[src/rtl/pe_array_row_scheduler.sv]
// Row scheduler for one PE-array convolution pass: RAM-reset wait, flush, row-by-row loads, start, run.
// Optional watchdog enabled by defining PE_SCHED_TIMEOUT_EN (sets err and ends the pass on a stuck wait).
module pe_array_row_scheduler #(
  parameter int NUM_ROW = 7
`ifdef PE_SCHED_TIMEOUT_EN
  , parameter int TIMEOUT_CYC = 4096
`endif
) (
  input  logic               clk,
  input  logic               rst,
  input  logic               cmd_valid,
  output logic               cmd_ready,
  input  logic [7:0]         cmd_kernel_size,
  input  logic               cmd_skip_psum,
  output logic [7:0]         kernel_size,
  output logic [NUM_ROW-1:0] load_fltr,
  output logic [NUM_ROW-1:0] load_ifmap,
  output logic [NUM_ROW-1:0] load_psum,
  output logic [NUM_ROW-1:0] flush_tag,
  output logic [NUM_ROW-1:0] flush_kernel,
  output logic [NUM_ROW-1:0] start,
  input  logic [NUM_ROW-1:0] ram_rst_busy,
  input  logic [NUM_ROW-1:0] tag_busy,
  input  logic [NUM_ROW-1:0] kernel_busy,
  input  logic [NUM_ROW-1:0] ram_load_busy,
  input  logic [NUM_ROW-1:0] full,
  output logic               busy,
  output logic               done,
  output logic               err
);

  localparam int RW = (NUM_ROW > 1) ? $clog2(NUM_ROW) : 1;
  localparam logic [7:0] NUM_ROW_K = 8'(NUM_ROW);

  typedef enum logic [3:0] {
    S_IDLE, S_RST_WAIT, S_FLUSH, S_FLUSH_WAIT, S_LD_FLTR,
    S_LD_IFMAP, S_LD_PSUM, S_START, S_RUN, S_DONE
  } state_e;

  state_e             state_q, state_d, ld_next;
  logic [1:0]         phase_q, phase_d;
  logic [RW-1:0]      row_q, row_d, last_row_q, last_row_d, last_row_new;
  logic [NUM_ROW-1:0] act_mask_q, act_mask_d, mask_new, row_oh, ld_pulse;
  logic [7:0]         kernel_size_q, kernel_size_d;
  logic               skip_psum_q, skip_psum_d;

`ifdef PE_SCHED_TIMEOUT_EN
  localparam logic [15:0] WD_LIMIT = 16'(TIMEOUT_CYC - 1);
  logic [15:0] wd_q, wd_d;
  logic        err_q, err_d, in_wait, wd_expire;

  assign in_wait = (state_q == S_RST_WAIT) || (state_q == S_FLUSH_WAIT) || (state_q == S_RUN) ||
                   (((state_q == S_LD_FLTR) || (state_q == S_LD_IFMAP) || (state_q == S_LD_PSUM)) &&
                    (phase_q == 2'd2));
  assign wd_expire = in_wait && (wd_q == WD_LIMIT);
  assign err = err_q;
`else
  assign err = 1'b0;
`endif

  // Active rows = clamp(K, 1, NUM_ROW), kept as the last row index plus a contiguous mask.
  always_comb begin
    if (cmd_kernel_size == 8'd0)           last_row_new = '0;
    else if (cmd_kernel_size > NUM_ROW_K)  last_row_new = RW'(NUM_ROW - 1);
    else                                   last_row_new = RW'(cmd_kernel_size - 8'd1);
    for (int i = 0; i < NUM_ROW; i++) mask_new[i] = (RW'(i) <= last_row_new);
  end

  // NOTE: every flop updates non-blocking so all of them sample pre-edge values together.
  always_ff @(posedge clk) begin
    if (rst) begin
      state_q       <= S_IDLE;
      phase_q       <= '0;
      row_q         <= '0;
      last_row_q    <= '0;
      act_mask_q    <= '0;
      kernel_size_q <= '0;
      skip_psum_q   <= 1'b0;
`ifdef PE_SCHED_TIMEOUT_EN
      wd_q          <= '0;
      err_q         <= 1'b0;
`endif
    end else begin
      state_q       <= state_d;
      phase_q       <= phase_d;
      row_q         <= row_d;
      last_row_q    <= last_row_d;
      act_mask_q    <= act_mask_d;
      kernel_size_q <= kernel_size_d;
      skip_psum_q   <= skip_psum_d;
`ifdef PE_SCHED_TIMEOUT_EN
      wd_q          <= wd_d;
      err_q         <= err_d;
`endif
    end
  end

  // NOTE: defaults assigned first so no branch leaves a signal unassigned (no latch).
  always_comb begin
    state_d       = state_q;
    phase_d       = phase_q;
    row_d         = row_q;
    last_row_d    = last_row_q;
    act_mask_d    = act_mask_q;
    kernel_size_d = kernel_size_q;
    skip_psum_d   = skip_psum_q;
`ifdef PE_SCHED_TIMEOUT_EN
    err_d         = err_q;
`endif
    ld_next = S_START;
    if (state_q == S_LD_FLTR)                        ld_next = S_LD_IFMAP;
    else if (state_q == S_LD_IFMAP && !skip_psum_q)  ld_next = S_LD_PSUM;

    unique case (state_q)
      S_IDLE: if (cmd_valid) begin
        state_d       = S_RST_WAIT;
        phase_d       = '0;
        row_d         = '0;
        last_row_d    = last_row_new;
        act_mask_d    = mask_new;
        kernel_size_d = cmd_kernel_size;
        skip_psum_d   = cmd_skip_psum;
`ifdef PE_SCHED_TIMEOUT_EN
        err_d         = 1'b0;
`endif
      end
      S_RST_WAIT: if ((ram_rst_busy & act_mask_q) == '0) state_d = S_FLUSH;
      S_FLUSH: begin
        state_d = S_FLUSH_WAIT;
        phase_d = '0;
      end
      // Busy flags lag the flush pulse by a cycle, so the first wait cycle ignores them.
      S_FLUSH_WAIT:
        if (phase_q == 2'd0) phase_d = 2'd1;
        else if (((tag_busy | kernel_busy) & act_mask_q) == '0) begin
          state_d = S_LD_FLTR;
          phase_d = '0;
        end
      S_LD_FLTR, S_LD_IFMAP, S_LD_PSUM:
        if (phase_q != 2'd2) phase_d = phase_q + 2'd1;
        else if (!ram_load_busy[row_q]) begin
          phase_d = '0;
          if (row_q == last_row_q) begin
            row_d   = '0;
            state_d = ld_next;
          end else begin
            row_d = row_q + 1'b1;
          end
        end
      S_START: state_d = S_RUN;
      S_RUN:   if ((full & act_mask_q) == act_mask_q) state_d = S_DONE;
      S_DONE:  state_d = S_IDLE;
      default: state_d = S_IDLE;
    endcase

`ifdef PE_SCHED_TIMEOUT_EN
    if (wd_expire) begin
      state_d = S_DONE;
      phase_d = '0;
      row_d   = '0;
      err_d   = 1'b1;
    end
    wd_d = ((state_d != state_q) || (phase_d != phase_q) || (row_d != row_q)) ? '0 : wd_q + 16'd1;
`endif
  end

  // Outputs decode registered state only; nothing passes combinationally from inputs.
  always_comb begin
    row_oh       = NUM_ROW'(1) << row_q;
    ld_pulse     = (phase_q == 2'd0) ? row_oh : '0;
    cmd_ready    = (state_q == S_IDLE);
    busy         = (state_q != S_IDLE);
    done         = (state_q == S_DONE);
    kernel_size  = kernel_size_q;
    load_fltr    = (state_q == S_LD_FLTR)  ? ld_pulse : '0;
    load_ifmap   = (state_q == S_LD_IFMAP) ? ld_pulse : '0;
    load_psum    = (state_q == S_LD_PSUM)  ? ld_pulse : '0;
    flush_tag    = (state_q == S_FLUSH)    ? act_mask_q : '0;
    flush_kernel = (state_q == S_FLUSH)    ? act_mask_q : '0;
    start        = (state_q == S_START)    ? act_mask_q : '0;
  end

endmodule

[config.mk]
export PLATFORM = asap7
export DESIGN_NAME = pe_array_row_scheduler
export DESIGN_NICKNAME = d
export VERILOG_FILES = /design/src/rtl/pe_array_row_scheduler.sv
export SDC_FILE = /design/constraint.sdc
export NUM_CORES = 1
export LEC_CHECK = 0
export BUFFER_PORTS_ARGS = -buffer_cell BUFx4_ASAP7_75t_R
export CAP_MARGIN = 20
export CORE_MARGIN = 2.5
export CORE_UTILIZATION = 45
export CORNER = BC
export CTS_CLUSTER_SIZE = 10
export DETAILED_ROUTE_END_ITERATION = 8
export GPL_TIMING_DRIVEN = 0
export HOLD_SLACK_MARGIN = 12.0
export PLACE_DENSITY_LB_ADDON = 0.2
export SETUP_SLACK_MARGIN = 2.0
export SYNTH_ARGS = -nofsm -noshare
export SYNTH_HDL_FRONTEND = slang
export SYNTH_SLANG_ARGS = --single-unit
[constraint.sdc]
# times in ps, capacitances in fF
create_clock -name clk -period 180 [get_ports clk]
set_input_delay 27 -clock clk [delete_from_list [all_inputs] [get_ports clk]]
set_output_delay 27 -clock clk [all_outputs]
set_load 5 [all_outputs]
==> flow_metrics.tcl, run 1 <==
set metrics [dict create \
    status "complete, but fails checks" \
    violations "setup timing" \
    cp_slowest_cell "DFFHQNx1" \
    wl_m2_um 319 \
    die_w_um 13.3 \
    synth.yosys.seq_area_share 0.254 \
    detail_route.wirelength_mm 1.04 \
    worst_slack_ps -41.7 \
    worstPathCellList "BUFx6f -> OR2x6 -> OR3x1 -> BUFx6f -> NOR2x1 -> BUFx6f" \
    grt_max_degree 15 \
    slowest_delay_ps 47 \
    p_leak_nw 42.6 \
    synth_warnings 1 \
    fmax_ghz 4.51 \
    overflow 0 \
    diodes 0 \
    dp_hpwl_um 822 \
    p_per_area_nw_per_um2 33600 \
    hold_viol 0 \
    fin_nets 465 \
    crit_type "flop to output port" \
    slew_viol_final 0 \
    yosysTopAreaCell "DFFHQNx1" \
    die_area_um2 177 \
    htreeDepth 1 \
    wl_m4_um 125 \
    clk_latency_ps 38 \
    ys_ff_latch 27 \
    synth_fp_nets 321 \
    drive_gt1_frac 0.645 \
    clock_skew_ps 3.56 \
    core_um2 66.9 \
    cp-start-kind "flop" \
    cp_max_fo 8 \
    rsz0062_at_grt "true" \
    syn_avg_cell_area_um2 0.113 \
    design_area_um2 52.0 \
    ant_nets 0 \
    vias 3116 \
    pre_cts_slack_ps -25.8 \
    track_usage 0.0676 \
    cts.sink_count 27 \
    netlist_area_um2 31.1 \
    ys.flop_type "DFFHQNx1" \
    dpl_cell_area_um2 43.8 \
    first_pass_iters 3 \
    min_path_type "input port to flop" \
    cts_made_buffers 3 \
    maxCapViolCount 0 \
    grt_pass1_wl_mm 1.57 \
    setup_viol 69 \
    syn_inst 274 \
    crit_top_cell "BUFx6f" \
    start_util 0.464 \
    holdWs_ps 12.9 \
    slew_headroom 0.856 \
    period_share 1.23 \
    ys_top_cells_by_area "DFFHQNx1 (25%), NOR2x1 (9.0%), OA211x2 (6.4%)" \
    drc 0 \
    clockBufferDepth 2 \
    cts_tree "built" \
    finalSetupTns_ps -1798 \
    wire_per_inst_um 2.18 \
    path_clk_slew_ps 33 \
    multi_input_area_um2 21.2 \
    synth_common_cells "NOR2x1 (32), INVx1 (29), DFFHQNx1 (27)" \
    netlist.area_leader.share 0.254 \
    worst_pin_slew_ps 46.2 \
    ff_latch_area_um2 7.90 \
    synth_async_sr_flop_share 0 \
    pin_count 101 \
    period_needed_ps 222 \
    first_global_vias 3079 \
    path_buf_inv 3 \
    yosysMostFrequentCell "NOR2x1" \
    wl_m3_um 519 \
    worst_setup_path_end_kind "output port" \
    die_y_um 13.3 \
    drt_iter0_drc 101 \
    required_ps 153 \
    yosysUniqueCellTypes 36 \
    cts-root-buf "BUFx2" \
    rows 30 \
    io_buffer_count 96 \
    worstPathArrival_ps 195 \
    gp_routability_congestion 0.542 \
    utilization 0.777 \
    syn2layout_area_growth_pct 67.5 \
    cp_top_family "simple AND/OR/NAND/NOR gates" \
    worst_ir_drop_vdd_v 0.00858 \
    num-fill-cells 337 \
    viasPerCell 6.53 \
]
[worst reg2reg max path, stage by stage, from the launching register on]
cell      delay (ps)
DFFHQNx1          47
BUFx6f            19
BUFx3             14
BUFx6f            13
OR4x2             35
OAI22x1           17
OR5x1             26
BUFx3             16
AOI211x1           8
AOI211x1          13
[per-layer routing]
metal,share of wire,GRT usage,vias to the layer above
M1,-,-,1244
M2,0.31,0.120,1577
M3,0.50,0.146,236
M4,0.12,0.0313,59
M5,0.072,0.0301,0
M6,0,0,0
M7,0,0,-
[timing repair]
item                                    CTS  global route
hold endpoints to repair                 10             2
gates cloned                              1             0
endpoints found under the setup margin   58            71
setup buffers                            30             4
pin swaps                                34            20
hold buffers                              8             2
resized for setup                       125            18
[cells by family after synthesis]
kind of cell	count (synthesis)	synth area share
other	1	0.00141
and+or+nand+nor	107	0.315
DFF	27	0.254
buffers and inverters	58	0.115
AOI/OAI and AO/OA	78	0.300
xor gates and xnor gates	3	0.0155
[state kept, by name, indices dropped and copies added, names as in the netlist]
signal,flops
act_mask_q,6
state_q,4
row_q,3
skip_psum_q,1
kernel_size,8
last_row_q,3
phase_q,2
[stage by stage]
stage / cells / total power, mW
3_5_place_dp: 430 / 1.39
4_1_cts: 473 / 1.69
2_1_floorplan: 274 / 1.18
6_report: 477 / 1.75
3_3_place_gp: 430 / 1.38
5_1_grt: 477 / 1.80
[placed cells by master (no fill, tap or decap), types with 10 or more instances in the layout]
cell	Yosys	layout
NOR2x1	32	23
OA21x2	14	14
AND3x1	16	13
DFFHQNx1	27	25
BUFx6f	2	65
BUFx4	0	56
OA211x2	17	17
INVx1	29	23
OR3x1	10	10
BUFx2	23	22
BUFx3	3	25
OR2x2	11	10
AO21x1	19	19
[layout make-up]
| type | count | share of cell area |
|---|---|---|
| inverters | 30 | 0.0292 |
| clock buffers | 4 | 0.00561 |
| repair buffers | 140 | 0.308 |
| multi-input cells | 188 | 0.407 |
| tie cells | 1 | 0.000841 |
| flip-flops and latches | 27 | 0.152 |
| well taps | 60 | 0.0336 |
| plain buffers | 27 | 0.0634 |
[report_power, final]
group / internal, mW / leakage, nW / switching, mW
clock network: 0.0300 / 0.174 / 0.0704
registers: 0.349 / 4.47 / 0.0664
logic: 0.669 / 38.0 / 0.562
[final timing paths]
| kind | startpoint | to | slack [ps] | cells after the start |
|---|---|---|---|---|
| setup reg to reg | state_q[1] | state_q[0] | -35 | 9 |
| hold / removal | rst | state_q[0] | 13 | 3 |
| setup / recovery | state_q[1] | start[5] | -42 | 6 |
| hold reg to reg | last_row_q[0] | last_row_q[0] | 55 | 2 |
(Power assumes the default switching activity.)
==> inputs of run 2 (changes only) <==
==> constraint.sdc (replaced) <==
# times in ps, capacitances in fF
create_clock -name clk -period 180 [get_ports clk]
set_input_delay 27 -clock clk [delete_from_list [all_inputs] [get_ports clk]]
set_output_delay 27 -clock clk [all_outputs]
set_load 0.5 [all_outputs]
==> run 2 against run 1 <==
  * Critical path depth increased by 1
  * Global-route usage decreased by 0.11 points
  * Cell count increased by 0.84%
  * Sequential power about the same
  * The flow still finishes with violations (setup timing)
  * Maximum frequency increased by 0.15%
  * Setup slack improved by 0.33 ps
  * Core utilization decreased by 0.65 points
  * Combinational power decreased by 11%
  * Die area unchanged
  * Largest cell class unchanged
  * Largest power group unchanged
  * Routed wire length decreased by 2.4%
==> flow_metrics.tcl, run 2 (same netlist as run 1, synthesis figures left out) <==
set metrics [dict create \
    worst_pin_slew_ps 47.8 \
    worst_setup_path_end_kind "output port" \
    die_w_um 13.3 \
    hold_start "cmd_kernel_size[0]" \
    grt_max_degree 17 \
    drive_gt1_frac 0.651 \
    detail_route.wirelength_mm 1.02 \
    cts_made_buffers 3 \
    switchingPower_uw 608 \
    period_share 1.23 \
    first_pass_iters 4 \
    required_ps 153 \
    final_common_cell "BUFx4" \
    power_frac_clock 0.102 \
    worstReg2RegStart "state_q[1]" \
    grt_pass1_wl_mm 1.55 \
    gp_routability_congestion 0.578 \
    design_area_um2 51.6 \
    p_leak_nw 41.4 \
    rsz0062_at_grt "true" \
    viasPerCell 6.47 \
    overflow 0 \
    ant_nets 0 \
    slew_headroom 0.851 \
    cp_max_fo 7 \
    m3_usage 0.127 \
    p_total_mw 1.69 \
    maxCapViolCount 0 \
    first_global_vias 3045 \
    clk_latency_ps 40 \
    fmax_ghz 4.52 \
    violations "setup timing" \
    vias 3110 \
    io_buffer_count 96 \
    clock_skew_ps 4.75 \
    cp-start-kind "flop" \
    pwr-share-comb 0.652 \
    path_clk_slew_ps 38 \
    p_seq_frac 0.246 \
    worst_slack_ps -41.4 \
    cts-root-buf "BUFx2" \
    min_path_type "input port to flop" \
    setup_viol 63 \
    clockBufferDepth 2 \
    drc 0 \
    layout.cells.non_filler 481 \
    top_usage_layer "M3" \
    syn2layout_area_growth_pct 66.1 \
    num-fill-cells 345 \
    die_area_um2 177 \
    period_needed_ps 221 \
    startpoint "state_q[3]" \
    use_m4 0.0457 \
    grt.m2_usage 0.122 \
    cp_slowest_cell "DFFHQNx1" \
    mostFrequentLayoutCells "BUFx4 (54), BUFx6f (38), BUFx3 (34)" \
    fin_nets 469 \
    p_int_mw 1.09 \
    worstPathCellList "BUFx3 -> NAND2x2 -> OR3x1 -> BUFx6f -> NOR2x2 -> BUFx3 -> BUFx6f" \
    largest_register_ffs 8 \
    dpl_cell_area_um2 42.9 \
    dp_hpwl_um 794 \
    cts.sink_count 27 \
    rows 30 \
    slowest_delay_ps 46 \
    status "complete, but fails checks" \
    swShare 0.359 \
    track_usage 0.0665 \
    slew_viol_final 0 \
    p_per_area_nw_per_um2 32800 \
    hold_viol 0 \
    cts_tree "built" \
    worst_ir_drop_vdd_v 0.00836 \
    worstPathArrival_ps 194 \
    htreeDepth 1 \
    pre_cts_slack_ps -26.3 \
    dp_cells 430 \
    diodes 0 \
    core_um2 66.9 \
    pin_count 101 \
    rrSetupSlack_ps -37 \
    drt_iter0_drc 97 \
    die_y_um 13.3 \
    wire_per_inst_um 2.11 \
    crit_type "flop to output port" \
    start_util 0.464 \
]
==> run 2: critical path, delay by kind of cell (launching register included) <==
| kind | cells | cell delay, ps |
|---|---|---|
| DFF | 1 | 46 |
| and+or+nand+nor | 3 | 40 |
| buffers and inverters | 4 | 65 |
==> run 2: area by class of cell <==
cell class / instances / area (µm²) / share of cell area
multi-input cells: 188 / 21.1 / 0.410
repair buffers: 143 / 15.5 / 0.301
flip-flops and latches: 27 / 7.93 / 0.154
plain buffers: 28 / 2.99 / 0.0580
well taps: 60 / 1.75 / 0.0339
inverters: 30 / 1.53 / 0.0297
clock buffers: 4 / 0.656 / 0.0127
tie cells: 1 / 0.0437 / 0.000848
==> run 2: what timing repair did <==
action / CTS / global route
resized for setup: 110 / 20
hold buffers: 10 / 0
endpoints found under the setup margin: 58 / 71
pin swaps: 38 / 18
setup buffers: 31 / 5
hold endpoints to repair: 12 / 0
cloned: 1 / 0
==> run 2: worst paths after layout <==
| kind | endpoint | cells past startpoint |
|---|---|---|
| max | flush_tag[2] | 7 |
| min | kernel_size[0] | 2 |
| max reg2reg | state_q[0] | 8 |
| min reg2reg | last_row_q[0] | 2 |
==> run 2: power by group through the flow <==
| stage | sequential [mW] | combinational [mW] | clock (mW) |
|---|---|---|---|
| after floorplan | 0.409 | 0.647 | 0 |
| after global placement | 0.417 | 0.834 | 0 |
| after detailed placement | 0.417 | 0.840 | 0 |
| after CTS | 0.416 | 1.08 | 0.174 |
| after global routing | 0.421 | 1.15 | 0.180 |
| final | 0.417 | 1.10 | 0.173 |
==> run 2: stage by stage <==
stage	setup TNS, ps	hold WS [ps]	utilization
after floorplan	-78.4	38.1	-
after global placement	-442	42.9	0.641
after detailed placement	-460	43.2	0.641
after CTS	-1622	13.1	0.756
after global routing	-2041	12.1	0.771
final	-1710	13.2	0.771
==> run 2: metal layers <==
metal | wire [µm] | vias to the layer above
M1 | - | 1252
M2 | 332 | 1550
M3 | 460 | 251
M4 | 151 | 57
M5 | 70 | 0
M6 | 0 | 0
M7 | 0 | -
==> inputs of run 3 (changes only) <==
--- a/config.mk
+++ b/config.mk
@@ -14,6 +14,7 @@
 export DETAILED_ROUTE_END_ITERATION = 8
 export GPL_TIMING_DRIVEN = 0
 export HOLD_SLACK_MARGIN = 12.0
+export MAX_ROUTING_LAYER = M5
 export PLACE_DENSITY_LB_ADDON = 0.2
 export SETUP_SLACK_MARGIN = 2.0
 export SYNTH_ARGS = -nofsm -noshare
==> run 3 against run 2 <==
  * Routed wire length is 0.69% higher
  * Die area unchanged
  * The run still ends with setup timing unresolved
  * Total power decreased by 0.15%
  * Worst hold slack improved by 0.54 ps
  * Global-route usage rose by 2.0 points
  * Sequential share of layout area stayed put
  * Critical path depth did not move
  * Cell count unchanged
  * Core utilization unchanged
  * Via count up 0.90%
  * Combinational power about the same
==> flow_metrics.tcl, run 3 (same netlist as run 1, synthesis figures left out) <==
set metrics [dict create \
    hold_viol 0 \
    grt_max_degree 17 \
    worst_slack_ps -41.9 \
    overflow 0 \
    first_global_vias 3034 \
    r2r-end "state_q[0]" \
    grt_pass1_wl_mm 1.55 \
    min_path_type "input port to flop" \
    mostFrequentLayoutCells "BUFx4 (54), BUFx6f (38), BUFx3 (34)" \
    worstReg2RegStart "state_q[1]" \
    detail_route.wirelength_mm 1.02 \
    final_common_cell "BUFx4" \
    hold_start "cmd_kernel_size[0]" \
    cts-root-buf "BUFx2" \
    cts_tree "built" \
    pre_cts_slack_ps -26.4 \
    rows 30 \
    slew_viol_final 0 \
    io_buffer_count 96 \
    clockBufferDepth 2 \
    ff_latch_area_um2 7.93 \
    num-fill-cells 345 \
    slew_headroom 0.853 \
    worstPathArrival_ps 195 \
    pin_count 101 \
    required_ps 153 \
    worst_ir_drop_vdd_v 0.00837 \
    viasPerCell 6.52 \
    core_um2 66.9 \
    die_area_um2 177 \
    wire_per_inst_um 2.12 \
    cp_max_fo 7 \
    cts_made_buffers 3 \
    r2r_cells 8 \
    worst_setup_path_end_kind "output port" \
    die_w_um 13.3 \
    cts.sink_count 27 \
    first_pass_iters 4 \
    period_share 1.23 \
    clock_skew_ps 4.00 \
    ant_nets 0 \
    p_leak_nw 41.4 \
    die_y_um 13.3 \
    period_needed_ps 222 \
    violations "setup timing" \
    dp_hpwl_um 794 \
    cp_top_family "buffers and inverters" \
    start_util 0.464 \
    htreeDepth 1 \
    cp-start-kind "flop" \
    path_clk_slew_ps 36 \
    vias 3138 \
    clk_latency_ps 39 \
    fmax_ghz 4.51 \
    maxCapViolCount 0 \
    rsz0062_at_grt "true" \
    drc 0 \
    track_usage 0.0864 \
    status "complete, but fails checks" \
    diodes 0 \
    drive_gt1_frac 0.651 \
    worstPathCellList "BUFx3 -> NAND2x2 -> OR3x1 -> BUFx6f -> NOR2x2 -> BUFx3 -> BUFx6f" \
    crit_type "flop to output port" \
    cp_slowest_cell "DFFHQNx1" \
    multi_input_area_um2 21.1 \
    rrSetupSlack_ps -35 \
    syn2layout_area_growth_pct 66.1 \
    p_per_area_nw_per_um2 32800 \
    path_buf_inv 4 \
    drt_iter0_drc 87 \
    min_to "kernel_size[0]" \
    gp_routability_congestion 0.634 \
    slowest_delay_ps 46 \
    worst_pin_slew_ps 47.0 \
    startpoint "state_q[3]" \
    whs_path_depth 2 \
    fin_nets 469 \
    setup_viol 63 \
    largest_register_ffs 8 \
    p_total_mw 1.69 \
]
[run 3: cell counts in the layout (fill, tap and decap cells not counted)]
Identical to the previous run, type by type.
[run 3: through the flow]
| stage | std cells | TNS [ps] | util | hold slack, ps | cell area (µm²) |
|---|---|---|---|---|---|
| 2_1_floorplan | 274 | -78.4 | - | 38.1 | 31.4 |
| 3_3_place_gp | 430 | -444 | 0.641 | 42.9 | 42.9 |
| 3_5_place_dp | 430 | -461 | 0.641 | 43.2 | 42.9 |
| 4_1_cts | 476 | -1624 | 0.755 | 13.1 | 50.5 |
| 5_1_grt | 481 | -2040 | 0.771 | 12.1 | 51.6 |
| 6_report | 481 | -1698 | 0.771 | 13.8 | 51.6 |
[run 3: cell type report]
type | instances | area share
Inverter | 30 | 0.0297
Multi-Input combinational cell | 188 | 0.410
Sequential cell | 27 | 0.154
Timing Repair Buffer | 143 | 0.301
Tie cell | 1 | 0.000848
Clock buffer | 4 | 0.0127
Buffer | 28 | 0.0580
Tap cell | 60 | 0.0339
[run 3: routing by layer]
metal	wire (µm)	global-route usage
M4	169	0.0488
M2	318	0.119
M6	0	-
M5	72	0.0308
M3	462	0.128
M7	0	-
[run 3: worst max path at each step]
stage / end / slack [ps] / depth (start not counted)
after detailed placement: state_q[0] / -26 / 7
final: flush_tag[2] / -42 / 7
after CTS: flush_tag[2] / -38 / 7
after floorplan: state_q[0] / -16 / 8
after global routing: flush_tag[3] / -48 / 7
after global placement: state_q[0] / -25 / 7
[run 3: worst reg2reg max path, delay by kind of cell (launching register included)]
| kind | cells | stage delay [ps] |
|---|---|---|
| simple gates | 4 | 91 |
| compound gates | 2 | 36 |
| buf+inv | 2 | 33 |
| flops | 1 | 47 |
[run 3: power by group]
part | switching (mW) | internal (mW)
registers | 0.0665 | 0.350
clock network | 0.0751 | 0.0974
logic | 0.464 | 0.638
[run 3: what timing repair did]
action / in CTS / in global routing
setup buffers: 31 / 5
gates cloned: 1 / 0
endpoints found under the hold margin: 12 / 0
setup endpoints to repair: 58 / 71
gates resized for setup: 108 / 22
hold buffers: 10 / 0
pin swaps: 38 / 17
